$ cat config.mk
export PLATFORM = ihp-sg13g2
export DESIGN_NAME = frame_streamer
export DESIGN_NICKNAME = d
export VERILOG_FILES = /design/src/rtl/img_pkg.sv /design/src/rtl/frame_streamer.sv
export SDC_FILE = /design/constraint.sdc
export NUM_CORES = 1
export LEC_CHECK = 0
export ABC_AREA = 1
export CAP_MARGIN = 15
export CELL_PAD_IN_SITES_DETAIL_PLACEMENT = 2
export CELL_PAD_IN_SITES_GLOBAL_PLACEMENT = 2
export CORE_MARGIN = 20
export CORE_UTILIZATION = 39
export CTS_CLUSTER_DIAMETER = 100
export DETAILED_ROUTE_END_ITERATION = 10
export DONT_BUFFER_PORTS = 1
export HOLD_SLACK_MARGIN = 0.06
export PLACE_DENSITY = 0.92
export SYNTH_ARGS = -nofsm -noshare
export SYNTH_HDL_FRONTEND = slang
export SYNTH_SLANG_ARGS = --single-unit
$ cat constraint.sdc
create_clock -name clk -period 2.9 [get_ports clk]
set_clock_uncertainty 0.15 [all_clocks]
set_input_delay 0.145 -clock clk [delete_from_list [all_inputs] [get_ports clk]]
set_output_delay 0.145 -clock clk [all_outputs]
set_load 0.05 [all_outputs]
$ cat src/rtl/img_pkg.sv
// Shared definitions for the image streaming blocks.
package img_pkg;

  // Frame streamer FSM states.
  typedef enum logic [2:0] {
    StIdle,
    StHdr0,
    StHdr1,
    StFetch,
    StWait,
    StSend,
    StTrl,
    StFin
  } state_t;

  // Default two-byte frame header, sent MSB byte first.
  localparam logic [15:0] SYNC_DEFAULT = 16'hA55A;

  // Whole bytes needed to carry one pixel of the given width.
  function automatic int unsigned bytes_per_pixel(input int unsigned pix_w);
    return (pix_w + 7) / 8;
  endfunction

endpackage

$ cat src/rtl/frame_streamer.sv
// Streams one image frame from a pixel FIFO to a byte-wide UART:
// two header bytes, every pixel MSB byte first, then a mod-256 payload checksum.
module frame_streamer
  import img_pkg::*;
#(
  parameter int unsigned IMG_W = 640,
  parameter int unsigned IMG_H = 960,
  parameter int unsigned PIX_W = 8,
  parameter logic [15:0] SYNC  = SYNC_DEFAULT
) (
  input  logic             clk,
  input  logic             rstn,
  input  logic             start,
  input  logic [PIX_W-1:0] fifo_dout,
  input  logic             fifo_empty,
  output logic             fifo_rd_en,
  output logic [7:0]       uart_data,
  output logic             uart_valid,
  input  logic             uart_ready,
  output logic             busy,
  output logic             done,
  output logic [31:0]      pixel_count,
  output logic [31:0]      cycle_count
);

  localparam int unsigned BPP  = bytes_per_pixel(PIX_W);
  localparam int unsigned SW   = 8 * BPP;
  localparam int unsigned IDXW = (BPP > 1) ? $clog2(BPP) : 1;
  localparam logic [IDXW-1:0] LAST_IDX = IDXW'(BPP - 1);
  localparam logic [31:0]     NPIX     = 32'(IMG_W * IMG_H);

  state_t          state_q, state_d;
  logic [SW-1:0]   shift_q;
  logic [IDXW-1:0] byte_idx_q;
  logic [31:0]     pix_cnt_q;
  logic [31:0]     cyc_cnt_q;
  logic [7:0]      csum_q;

  logic xfer;
  logic start_ok;
  logic last_byte;
  logic frame_end;

  assign xfer      = uart_valid & uart_ready;
  assign start_ok  = start & ((state_q == StIdle) | (state_q == StFin));
  assign last_byte = (byte_idx_q == LAST_IDX);
  assign frame_end = ((pix_cnt_q + 32'd1) == NPIX);

  assign pixel_count = pix_cnt_q;
  assign cycle_count = cyc_cnt_q;

  // State register.
  always_ff @(posedge clk or negedge rstn) begin
    if (!rstn) begin
      state_q <= StIdle;
    end else begin
      state_q <= state_d;
    end
  end

  // Next-state logic; header, payload and trailer bytes advance only on a transfer.
  always_comb begin
    state_d = state_q;
    unique case (state_q)
      StIdle, StFin: if (start) state_d = StHdr0;
      StHdr0:        if (xfer) state_d = StHdr1;
      StHdr1:        if (xfer) state_d = StFetch;
      StFetch:       if (!fifo_empty) state_d = StWait;
      StWait:        state_d = StSend;
      StSend:        if (xfer && last_byte) state_d = frame_end ? StTrl : StFetch;
      StTrl:         if (xfer) state_d = StFin;
      default:       state_d = StIdle;
    endcase
  end

  // Output decode from the current state.
  always_comb begin
    fifo_rd_en = 1'b0;
    uart_valid = 1'b0;
    uart_data  = 8'h00;
    busy       = 1'b1;
    done       = 1'b0;
    unique case (state_q)
      StIdle:  busy = 1'b0;
      StHdr0:  begin uart_valid = 1'b1; uart_data = SYNC[15:8]; end
      StHdr1:  begin uart_valid = 1'b1; uart_data = SYNC[7:0];  end
      StFetch: fifo_rd_en = ~fifo_empty;
      StWait:  ;
      StSend:  begin uart_valid = 1'b1; uart_data = shift_q[SW-1 -: 8]; end
      StTrl:   begin uart_valid = 1'b1; uart_data = csum_q; end
      StFin:   begin busy = 1'b0; done = 1'b1; end
      default: busy = 1'b0;
    endcase
  end

  // Pixel shifter, byte index, checksum and frame counters.
  always_ff @(posedge clk or negedge rstn) begin
    if (!rstn) begin
      shift_q    <= '0;
      byte_idx_q <= '0;
      pix_cnt_q  <= '0;
      cyc_cnt_q  <= '0;
      csum_q     <= '0;
    end else if (start_ok) begin
      byte_idx_q <= '0;
      pix_cnt_q  <= '0;
      cyc_cnt_q  <= '0;
      csum_q     <= '0;
    end else begin
      if (busy && (cyc_cnt_q != 32'hFFFF_FFFF)) begin
        cyc_cnt_q <= cyc_cnt_q + 32'd1;
      end
      // FIFO data is valid the cycle after the pop, i.e. while in StWait.
      if (state_q == StWait) begin
        shift_q    <= SW'(fifo_dout);
        byte_idx_q <= '0;
      end
      if ((state_q == StSend) && xfer) begin
        shift_q <= shift_q << 8;
        csum_q  <= csum_q + uart_data;
        if (last_byte) begin
          byte_idx_q <= '0;
          pix_cnt_q  <= pix_cnt_q + 32'd1;
        end else begin
          byte_idx_q <= byte_idx_q + IDXW'(1);
        end
      end
    end
  end

endmodule

==> results of run 1 <==
==> layout by cell type, fill, tap and decap left out, types with 2 or more instances in the layout <==
master          n
inv_1          95
nand2_1        89
dfrbpq_1       83
nor2_1         75
buf_1          57
o21ai_1        55
nor3_1         36
a21oi_1        30
dlygate4sd3_1  20
nand3_1        19
nand2_2        16
buf_16         16
nand4_1        13
nor2b_1        11
nor2_2         10
xnor2_1         9
nand2b_1        9
a21o_1          5
nor3_2          5
inv_2           3
a221oi_1        3
xor2_1          2
nor4_1          2
==> cell families after synthesis <==
family,count (synthesis)
compound gates,94
xor+xnor,11
buf+inv,101
flops,83
simple gates,288
==> worst reg2reg max path: stages (launching register included) <==
cell and delay, ns:
dfrbpq_1 0.18, nand3_1 0.16, nor2_2 0.11, nand2_2 0.09
nor2_2 0.10, nand2_1 0.10, nor2_1 0.13, nand2_1 0.10
nor2_1 0.12, nand3_1 0.12, nor2_1 0.15, nand3_1 0.16
nand2b_1 0.13, nor2_1 0.09, nand2_1 0.09, nor3_1 0.11
nand3_1 0.11, nor2_1 0.14, nor2_1 0.07, nor2b_1 0.08
==> worst max path at each step <==
stage               slack [ns]                           to                       start
detailed placement        0.35  pixel_count[12]$_DFFE_PN0P_      state_q[2]$_DFFE_PN0P_
floorplan                 0.54        csum_q[7]$_DFFE_PN0P_      state_q[2]$_DFFE_PN0P_
CTS                       0.26  pixel_count[12]$_DFFE_PN0P_      state_q[2]$_DFFE_PN0P_
global route              0.01       state_q[2]$_DFFE_PN0P_  pixel_count[3]$_DFFE_PN0P_
global placement          0.44       state_q[2]$_DFFE_PN0P_  pixel_count[3]$_DFFE_PN0P_
finish                    0.30  cycle_count[22]$_DFFE_PN0P_  cycle_count[2]$_DFFE_PN0P_
==> flip-flops by register name (all words and copies together), names as in the netlist <==
signal / flops
csum_q: 8
cycle_count: 32
pixel_count: 32
shift_q: 8
state_q: 3
==> layout make-up <==
type / count / area share (%)
Clock buffer: 17 / 7.82
Clock inverter: 13 / 0.738
Inverter: 86 / 5.00
Multi-Input combinational cell: 393 / 36.3
Sequential cell: 83 / 42.4
Timing Repair Buffer: 77 / 7.72
==> per-stage QoR <==
stage / power [mW] / hold slack [ns]
2_1_floorplan: 2.55 / 0.0766
3_3_place_gp: 2.73 / 0.0835
3_5_place_dp: 2.80 / 0.0874
4_1_cts: 4.14 / 0.198
5_1_grt: 4.31 / 0.216
6_report: 4.14 / 0.196
==> what timing repair did <==
action,CTS,global route
endpoints found under the hold margin,98,0
gates resized for setup,0,3
hold buffers,20,0
endpoints found under the setup margin,0,3
==> per-layer routing <==
| layer | track usage [%] | part of all wire (%) |
|---|---|---|
| Metal5 | 0 | 0.019 |
| Metal4 | 0.120 | 1.1 |
| Metal3 | 11.8 | 42 |
| Metal2 | 22.3 | 57 |
==> report_power, final <==
group,internal [mW],switching (mW),total [mW]
Sequential,1.76,0.0638,1.82
Combinational,0.291,0.787,1.08
Clock,0.839,0.395,1.23
Total,2.89,1.25,4.14
==> impl_metrics.json, run 1 <==
{
  "worstPathMaxFanout": 3,
  "power_density_nw_per_um2": 431,
  "gp_congestion": 0.515,
  "post-synth-top-area-fraction_pct": 49.8,
  "slew_violations": 0,
  "via_per_inst": 6.25,
  "irDropWorstVdd_mv": 8.00,
  "synth_cell_types": 28,
  "place_worst_setup_slack_ns": 0.350,
  "core.rowCount": 37,
  "h-tree-depth": 4,
  "num-fill-cells": 1333,
  "synth_comb_area_leader": "simple AND/OR/NAND/NOR gates",
  "wl_per_cell_microns": 31.8,
  "endpoint_kind": "register",
  "synthSimpleGateAreaFrac_pct": 29.6,
  "reg2reg_to": "cycle_count[22]$_DFFE_PN0P_",
  "yosys_warnings": 1,
  "totalWireLength_mm": 21.3,
  "violations": "max-fanout violations",
  "slew_headroom_pct": 72.2,
  "cp.required_ns": 2.94,
  "fanout_violations": 1,
  "cts-root-buf": "buf_8",
  "synth_commonest_cells": "nand2_1, dfrbpq_1, inv_1, nor2_1, o21ai_1",
  "worst_pin_slew_ns": 0.698,
  "ys_seq_elements": 83,
  "clk_pin_slew_worst_paths_ns": 0.03,
  "hold_violations": 0,
  "post-route-util_pct": 47.4,
  "fin_setup_tns_ns": 0,
  "nNetsFinal": 671,
  "cts_max_path_buffers": 2,
  "drc": 0,
  "rr_worst_depth": 19,
  "syn_avg_cell_area_sq_um": 14.1,
  "yosys.area_share.xor_xnor_pct": 1.96,
  "synth_nets": 590,
  "grt_pass1_wl_mm": 31.9,
  "path_class": "register to register",
  "seq_area_sq_um": 4070,
  "hold_class": "register to register",
  "path_delay_family": "simple AND/OR/NAND/NOR gates",
  "synth_compound_area_share_pct": 10.9,
  "path_cells": "nand3_1, nor2_2, nand2_2, nor2_2, nand2_1, nor2_1, nand2_1, nor2_1, nand3_1, nor2_1, nand3_1, nand2b_1, nor2_1, nand2_1, nor3_1, nand3_1, nor2_1, nor2_1, nor2b_1",
  "max_cap_violations": 0,
  "period_minus_slack_ns": 2.60,
  "first_pass_iters": 4,
  "grtUsageTotal_pct": 8.24,
  "dr_wl_metal4_microns": 231,
  "setup_viol": 0,
  "drt-metal2-wl_mm": 12.2,
  "area_growth_pct": 17.5,
  "min_to": "csum_q[5]$_DFFE_PN0P_",
  "drive_gt1_share_pct": 7.77,
  "grt_pass1_vias": 4354,
  "drt_iter0_drc": 224,
  "insertion_delay_ns": 0.30,
  "ys_seq_area_share_pct": 49.8,
  "fp.coreArea_sq_um": 20200,
  "overflow": 0,
  "synth_mux_area_share_pct": 0,
  "fp.dieH_microns": 185,
  "placed_cell_area_sq_um": 8320,
  "fp.dieW_microns": 185,
  "max_freq_mhz": 384,
  "ant_nets": 0,
  "grt_antenna_before_repair": 0,
  "cp_num_buf_inv": 0,
  "finalInstanceArea_sq_um": 9590,
  "synthesis.area_sq_um": 8160,
  "numClockSinks": 83,
  "metal3_wirelength_mm": 8.88,
  "grt_start_max_net_pins": 84,
  "arrival_ns": 2.64,
  "power_leakage_nw": 700,
  "yosys.area.top_type": "dfrbpq_1",
  "min_period_over_period_pct": 89.7,
  "cp_slowest_cell": "dfrbpq_1",
  "worst-path-stages": 19,
  "cts-buffers-inserted": 17,
  "ios": 89,
  "hpwlAfterDp_mm": 15.0,
  "start_util_pct": 40.4,
  "hold_depth": 2,
  "synth_most_common_cell": "nand2_1",
  "dieArea_sq_um": 34100,
  "r2r_slack_ns": 0.30,
  "cpPeakStageDelay_ns": 0.18,
  "num_vias": 4178,
  "setup_slack_ns": 0.297,
  "cp-start-kind": "register",
  "n_antenna_cell": 0,
  "rsz0062_at_grt": "no",
  "taps": 0,
  "ys.flop_type": "dfrbpq_1",
  "syn-instance-count": 577,
  "worstHoldStart": "csum_q[5]$_DFFE_PN0P_",
  "postCtsSetupBuffers": 0,
  "path_common_cell": "nor2_1",
  "worstReg2RegStart": "cycle_count[2]$_DFFE_PN0P_",
  "status": "complete, but fails checks",
  "multi_input_area_sq_um": 3480,
  "synth_area_leaders": "dfrbpq_1, nand2_1, nor2_1, o21ai_1, inv_1",
  "cts_tree": "built",
  "layout.cells.non_filler": 669,
  "place_inst": 605,
  "portBuffers": 0
}
(Power assumes the default switching activity.)
==> run 2: changes to the inputs <==
Settings changed: ABC_AREA 1 to unset, CORE_UTILIZATION 39 to 41, PLACE_DENSITY 0.92 to 0.93.
==> run 2 against run 1 <==
- cell count shrank 10%
- area after synthesis increased by 4.9%
- hold slack lost 0.060 ns
- the run still ends with max-fanout violations unresolved
==> impl_metrics.json, run 2 <==
{
  "status": "complete, but fails checks",
  "violations": "max-fanout violations",
  "portBuffers": 0,
  "gp_congestion": 0.519,
  "ys_seq_area_share_pct": 47.5,
  "drive_gt1_share_pct": 5.32,
  "cts_max_path_buffers": 2,
  "cts_tree": "built",
  "ys.flop_type": "dfrbpq_1",
  "start_util_pct": 42.5,
  "path_delay_family": "simple AND/OR/NAND/NOR gates",
  "cpPeakStageDelay_ns": 0.40,
  "irDropWorstVdd_mv": 4.55,
  "p_comb_share_pct": 25.0,
  "fp.dieH_microns": 184,
  "grtUsageTotal_pct": 8.95,
  "post-synth-top-area-fraction_pct": 47.5,
  "h-tree-depth": 4,
  "first_pass_iters": 4,
  "nNetsFinal": 604,
  "core.rowCount": 37,
  "cp_num_buf_inv": 2,
  "cp-start-kind": "register",
  "path_class": "register to register",
  "layout_commonest_cell": "dfrbpq_1",
  "switching_share_pct": 32.0,
  "ys_seq_elements": 83,
  "insertion_delay_ns": 0.30,
  "intPower_mw": 2.97,
  "setup_viol": 0,
  "grt_pass1_wl_mm": 33.9,
  "min_period_over_period_pct": 92.5,
  "yosys.area.top_type": "dfrbpq_1",
  "num_vias": 4316,
  "drt-metal2-wl_mm": 13.6,
  "dr_wl_metal4_mm": 1.26,
  "area_growth_pct": 12.8,
  "yosys_warnings": 1,
  "syn_avg_cell_area_sq_um": 15.6,
  "worst_pin_slew_ns": 0.860,
  "fp.dieW_microns": 184,
  "cp.required_ns": 2.93,
  "path_common_cell": "nand4_1",
  "cts-root-buf": "buf_8",
  "endpoint_kind": "register",
  "setup_slack_ns": 0.217,
  "synth_area_leaders": "dfrbpq_1, nor2_1, xor2_1, o21ai_1, xnor2_1",
  "slew_violations": 0,
  "taps": 0,
  "ios": 89,
  "synthesis.area_sq_um": 8560,
  "power_leakage_nw": 701,
  "grt_pass1_vias": 4324,
  "drc": 0,
  "clk_pin_slew_worst_paths_ns": 0.03,
  "hpwlAfterDp_mm": 15.2,
  "wl_per_cell_microns": 39.5,
  "cp_slowest_cell": "dlygate4sd3_1",
  "path_cells": "and4_1, nand4_1, nor3_2, nand4_1, buf_2, nor2_2, and2_1, a22oi_1, nor4_2, o21ai_1, dlygate4sd3_1",
  "max_cap_violations": 0,
  "rsz0062_at_grt": "no",
  "p_clk_share_pct": 28.6,
  "power_density_nw_per_um2": 452,
  "drt_iter0_drc": 382,
  "overflow": 0,
  "dieArea_sq_um": 34000,
  "grt_start_max_net_pins": 84,
  "numClockSinks": 83,
  "hold_class": "input port to register",
  "ant_nets": 0,
  "metal3_wirelength_mm": 8.88,
  "post-route-util_pct": 48.0,
  "synth_cell_types": 37,
  "period_minus_slack_ns": 2.68,
  "synth_commonest_cells": "dfrbpq_1, nor2_1, o21ai_1, inv_1, nand2_1",
  "power_frac_seq_pct": 46.4,
  "n_antenna_cell": 0,
  "fp.coreArea_sq_um": 20100,
  "grt_antenna_before_repair": 0,
  "slew_headroom_pct": 65.7,
  "worstPathMaxFanout": 6,
  "arrival_ns": 2.71,
  "switchingPower_mw": 1.40,
  "cts-buffers-inserted": 17,
  "synth_most_common_cell": "dfrbpq_1",
  "via_per_inst": 7.17,
  "totalWireLength_mm": 23.8,
  "layout_common_cells": "dfrbpq_1, nor2_1, inv_1, o21ai_1, nand2_1",
  "hold_violations": 0,
  "syn-instance-count": 549,
  "synth_nets": 562,
  "cts_resized": 0,
  "fin_setup_tns_ns": 0,
  "fanout_violations": 1,
  "place_worst_setup_slack_ns": 0.506,
  "max_freq_mhz": 373
}
## run 2: cell types whose count changed after synthesis, moves of 19 or more
| cell | previous run | this run |
|---|---|---|
| inv_1 | 82 | 37 |
| xor2_1 | 2 | 29 |
| nor3_1 | 37 | 10 |
| and2_1 | 1 | 20 |
| a22oi_1 | 1 | 24 |
| nand2_1 | 89 | 37 |
## run 2: cell families after synthesis
| family | Yosys count | synth area share (%) |
|---|---|---|
| AO/OA/AOI/OAI | 94 | 11.1 |
| XOR/XNOR | 54 | 9.16 |
| buffers and inverters | 74 | 6.49 |
| flip-flops | 83 | 47.5 |
| multiplexers | 2 | 0.424 |
| AND/OR/NAND/NOR | 242 | 25.4 |
## run 2: repair_timing
action                                  CTS  global route
endpoints found under the setup margin    0             1
setup buffers                             0             2
hold endpoints to repair                105             0
hold buffers                             21             0
## run 2: power groups by stage
stage | sequential [mW] | clock (mW) | combinational, mW
3_3_place_gp | 2.02 | 0 | 0.849
3_5_place_dp | 2.03 | 0 | 0.907
2_1_floorplan | 1.97 | 0 | 0.765
4_1_cts | 2.03 | 1.25 | 1.03
5_1_grt | 2.04 | 1.30 | 1.19
6_report | 2.03 | 1.25 | 1.09
## run 2: per-stage QoR
step | hold slack [ns] | instance area [sq um] | std cells | power, mW
finish | 0.136 | 9660 | 602 | 4.37
floorplan | 0.0766 | 8560 | 549 | 2.73
global placement | 0.0809 | 8380 | 535 | 2.87
global route | 0.181 | 9660 | 602 | 4.54
CTS | 0.0815 | 9540 | 586 | 4.31
detailed placement | 0.0877 | 8380 | 535 | 2.94
## run 2: final cells by class
| cell class | instances | area, sq um |
|---|---|---|
| Clock buffer | 17 | 749 |
| Clock inverter | 13 | 70.8 |
| Fill cell | 1267 | 10500 |
| Inverter | 37 | 201 |
| Multi-Input combinational cell | 392 | 3940 |
| Sequential cell | 83 | 4070 |
| Timing Repair Buffer | 60 | 633 |
## run 2: per-layer routing
metal | global-route usage [%] | vias to the layer above | part of all wire, %
Metal5 | 0 | - | 0.17
Metal4 | 0.693 | 2 | 5.3
Metal3 | 11.8 | 166 | 37
Metal2 | 25.0 | 2126 | 57
Metal1 | - | 2022 | -
## run 2: tightest hold or removal path: stages
cell and delay (ns):
o21ai_1 0.19, a22oi_1 0.16, inv_1 0.05
## run 2: path summary, 6_finish.rpt
path	to	depth (start not counted)	slack [ns]	from
worst max-delay path	state_q[0]$_DFFE_PN0P_	11	0.22	pixel_count[0]$_DFFE_PN0P_
worst min-delay path	shift_q[3]$_DFFE_PN0P_	3	0.14	uart_ready
worst max register to register	state_q[0]$_DFFE_PN0P_	11	0.22	pixel_count[0]$_DFFE_PN0P_
worst min register to register	csum_q[0]$_DFFE_PN0P_	2	0.19	csum_q[0]$_DFFE_PN0P_
max in group asynchronous	cycle_count[1]$_DFFE_PN0P_	5	1.46	rstn
min in group asynchronous	pixel_count[27]$_DFFE_PN0P_	2	0.37	rstn
==> run 3: changes to the inputs <==
Settings changed: CELL_PAD_IN_SITES_DETAIL_PLACEMENT 2 to 1, CELL_PAD_IN_SITES_GLOBAL_PLACEMENT 2 to 1, CORE_UTILIZATION 41 to 49, CTS_CLUSTER_SIZE set to 5, PLACE_DENSITY 0.93 to 0.92.
==> run 3 against run 2 <==
- sequential share of layout area grew 1.5 points
- routed wire length decreased by 16%
- via count fell by 2.3%
- first-iteration DRC count fell by 27%
- largest cell class unchanged
- the run still ends with max-fanout violations unresolved
- clock power fell by 40%
==> impl_metrics.json, run 3 (same netlist as run 2, synthesis figures left out) <==
{
  "worst_pin_slew_ns": 0.730,
  "status": "complete, but fails checks",
  "cts_max_path_buffers": 2,
  "cts-root-buf": "buf_4",
  "power_density_nw_per_um2": 409,
  "area_growth_pct": 8.88,
  "first_pass_iters": 5,
  "arrival_ns": 2.74,
  "hold_class": "input port to register",
  "grtUsageTotal_pct": 8.82,
  "cp-start-kind": "register",
  "busiest_layer": "Metal2",
  "drive_gt1_share_pct": 4.80,
  "fanout_violations": 1,
  "r2r_slack_ns": 0.23,
  "hold_violations": 0,
  "ios": 89,
  "intPower_mw": 2.57,
  "postCtsSetupBuffers": 0,
  "core.rowCount": 34,
  "h-tree-depth": 4,
  "place_worst_setup_slack_ns": 0.523,
  "postCtsHoldBufs": 22,
  "reg2reg_to": "state_q[0]$_DFFE_PN0P_",
  "grt_pass1_vias": 4075,
  "grt_start_max_net_pins": 84,
  "num-fill-cells": 1167,
  "crit_end": "state_q[0]$_DFFE_PN0P_",
  "max_cap_violations": 0,
  "min_period_over_period_pct": 92.0,
  "totalWireLength_mm": 19.9,
  "dieArea_sq_um": 29600,
  "taps": 0,
  "power_frac_seq_pct": 52.6,
  "slew_headroom_pct": 70.9,
  "worstReg2RegStart": "pixel_count[0]$_DFFE_PN0P_",
  "critical_path.startpoint": "pixel_count[0]$_DFFE_PN0P_",
  "path_class": "register to register",
  "max_freq_mhz": 375,
  "whs_ns": 0.164,
  "slew_violations": 0,
  "cts_resized": 0,
  "rr_worst_depth": 10,
  "grt_antenna_before_repair": 0,
  "start_util_pct": 50.4,
  "violations": "max-fanout violations",
  "multi_input_area_sq_um": 3940,
  "period_minus_slack_ns": 2.67,
  "ant_nets": 0,
  "power_leakage_nw": 454,
  "num_vias": 4216,
  "fp.coreArea_sq_um": 17000,
  "drt_iter0_drc": 278,
  "switching_share_pct": 32.7,
  "fp.dieH_microns": 172,
  "p_comb_share_pct": 27.7,
  "grt_pass1_wl_mm": 29.1,
  "setup_viol": 0,
  "clk_pin_slew_worst_paths_ns": 0.04,
  "wl_per_cell_microns": 32.9,
  "portBuffers": 0,
  "drc": 0,
  "n_antenna_cell": 0,
  "irDropWorstVdd_mv": 6.49,
  "layout_commonest_cell": "dfrbpq_1",
  "grt.metal2_usage_pct": 24.6,
  "overflow": 0,
  "p_clk_share_pct": 19.7,
  "via_per_inst": 6.98,
  "worstPathMaxFanout": 6,
  "fin_setup_tns_ns": 0,
  "seq_area_sq_um": 4070,
  "cp.required_ns": 2.97,
  "setup_slack_ns": 0.233,
  "hpwlAfterDp_mm": 13.8,
  "switchingPower_mw": 1.25,
  "cts-buffers-inserted": 17,
  "gp_congestion": 0.521,
  "endpoint_kind": "register",
  "layout_common_cells": "dfrbpq_1, nor2_1, inv_1, o21ai_1, buf_1",
  "cts_tree": "built",
  "use_metal4_pct": 0.264,
  "fp.dieW_microns": 172,
  "nNetsFinal": 606,
  "insertion_delay_ns": 0.34,
  "numClockSinks": 83,
  "grtUsagemetal3_pct": 11.9,
  "rsz0062_at_grt": "no"
}
==> run 3: changes by cell type in the layout (fill, tap and decap cells not counted) <==
cell	previous run	this run
buf_8	1	16
buf_16	16	0
dlygate4sd3_1	21	22
buf_2	4	1
buf_4	0	1
buf_1	35	39
==> run 3: layout make-up <==
class / count / share of cell area [%]
clock buffer: 17 / 4.21
sequential: 83 / 43.6
clock inverter: 13 / 0.759
timing repair buffer: 62 / 6.99
multi-input combinational: 392 / 42.3
inverter: 37 / 2.16
==> run 3: critical path, cell delays in order (launching register included) <==
cell and delay (ns):
dfrbpq_1 0.38, and4_1 0.26, nand4_1 0.21, nor3_2 0.18
nand4_1 0.28, nor2_2 0.14, and2_1 0.15, a22oi_1 0.09
nor4_2 0.23, o21ai_1 0.10, dlygate4sd3_1 0.38
==> run 3: layer usage <==
layer / routed length [microns] / share of wire (%) / up-vias
Metal2: 11000 / 55 / 2041
Metal1: - / - / 2016
Metal5: 0 / 0 / -
Metal3: 8010 / 40 / 159
Metal4: 874 / 4.4 / 0
==> run 3: how the worst min path moves through the flow <==
| stage | startpoint | to | slack [ns] | cells past startpoint |
|---|---|---|---|---|
| final | start | cycle_count[30]$_DFFE_PN0P_ | 0.16 | 2 |
| after global routing | start | cycle_count[30]$_DFFE_PN0P_ | 0.13 | 2 |
| after CTS | start | cycle_count[30]$_DFFE_PN0P_ | 0.15 | 2 |
| after detailed placement | start | cycle_count[30]$_DFFE_PN0P_ | 0.08 | 1 |
| after global placement | start | cycle_count[30]$_DFFE_PN0P_ | 0.08 | 1 |
| after floorplan | start | cycle_count[30]$_DFFE_PN0P_ | 0.08 | 1 |
==> run 3: through the flow <==
| step | area [sq um] | total power [mW] | util, % | std cells |
|---|---|---|---|---|
| after global placement | 8400 | 2.85 | 49.5 | 539 |
| after detailed placement | 8400 | 2.92 | 49.5 | 539 |
| after CTS | 9220 | 3.79 | 54.4 | 591 |
| after floorplan | 8560 | 2.73 | - | 549 |
| final | 9320 | 3.81 | 54.9 | 604 |
| after global routing | 9320 | 3.97 | 54.9 | 604 |
==> run 3: power groups by stage <==
stage / registers, mW / clock network, mW / logic [mW]
after CTS: 2.02 / 0.763 / 1.01
after detailed placement: 2.02 / 0 / 0.900
after global routing: 2.02 / 0.806 / 1.14
final: 2.01 / 0.751 / 1.06
after floorplan: 1.97 / 0 / 0.765
after global placement: 2.01 / 0 / 0.839
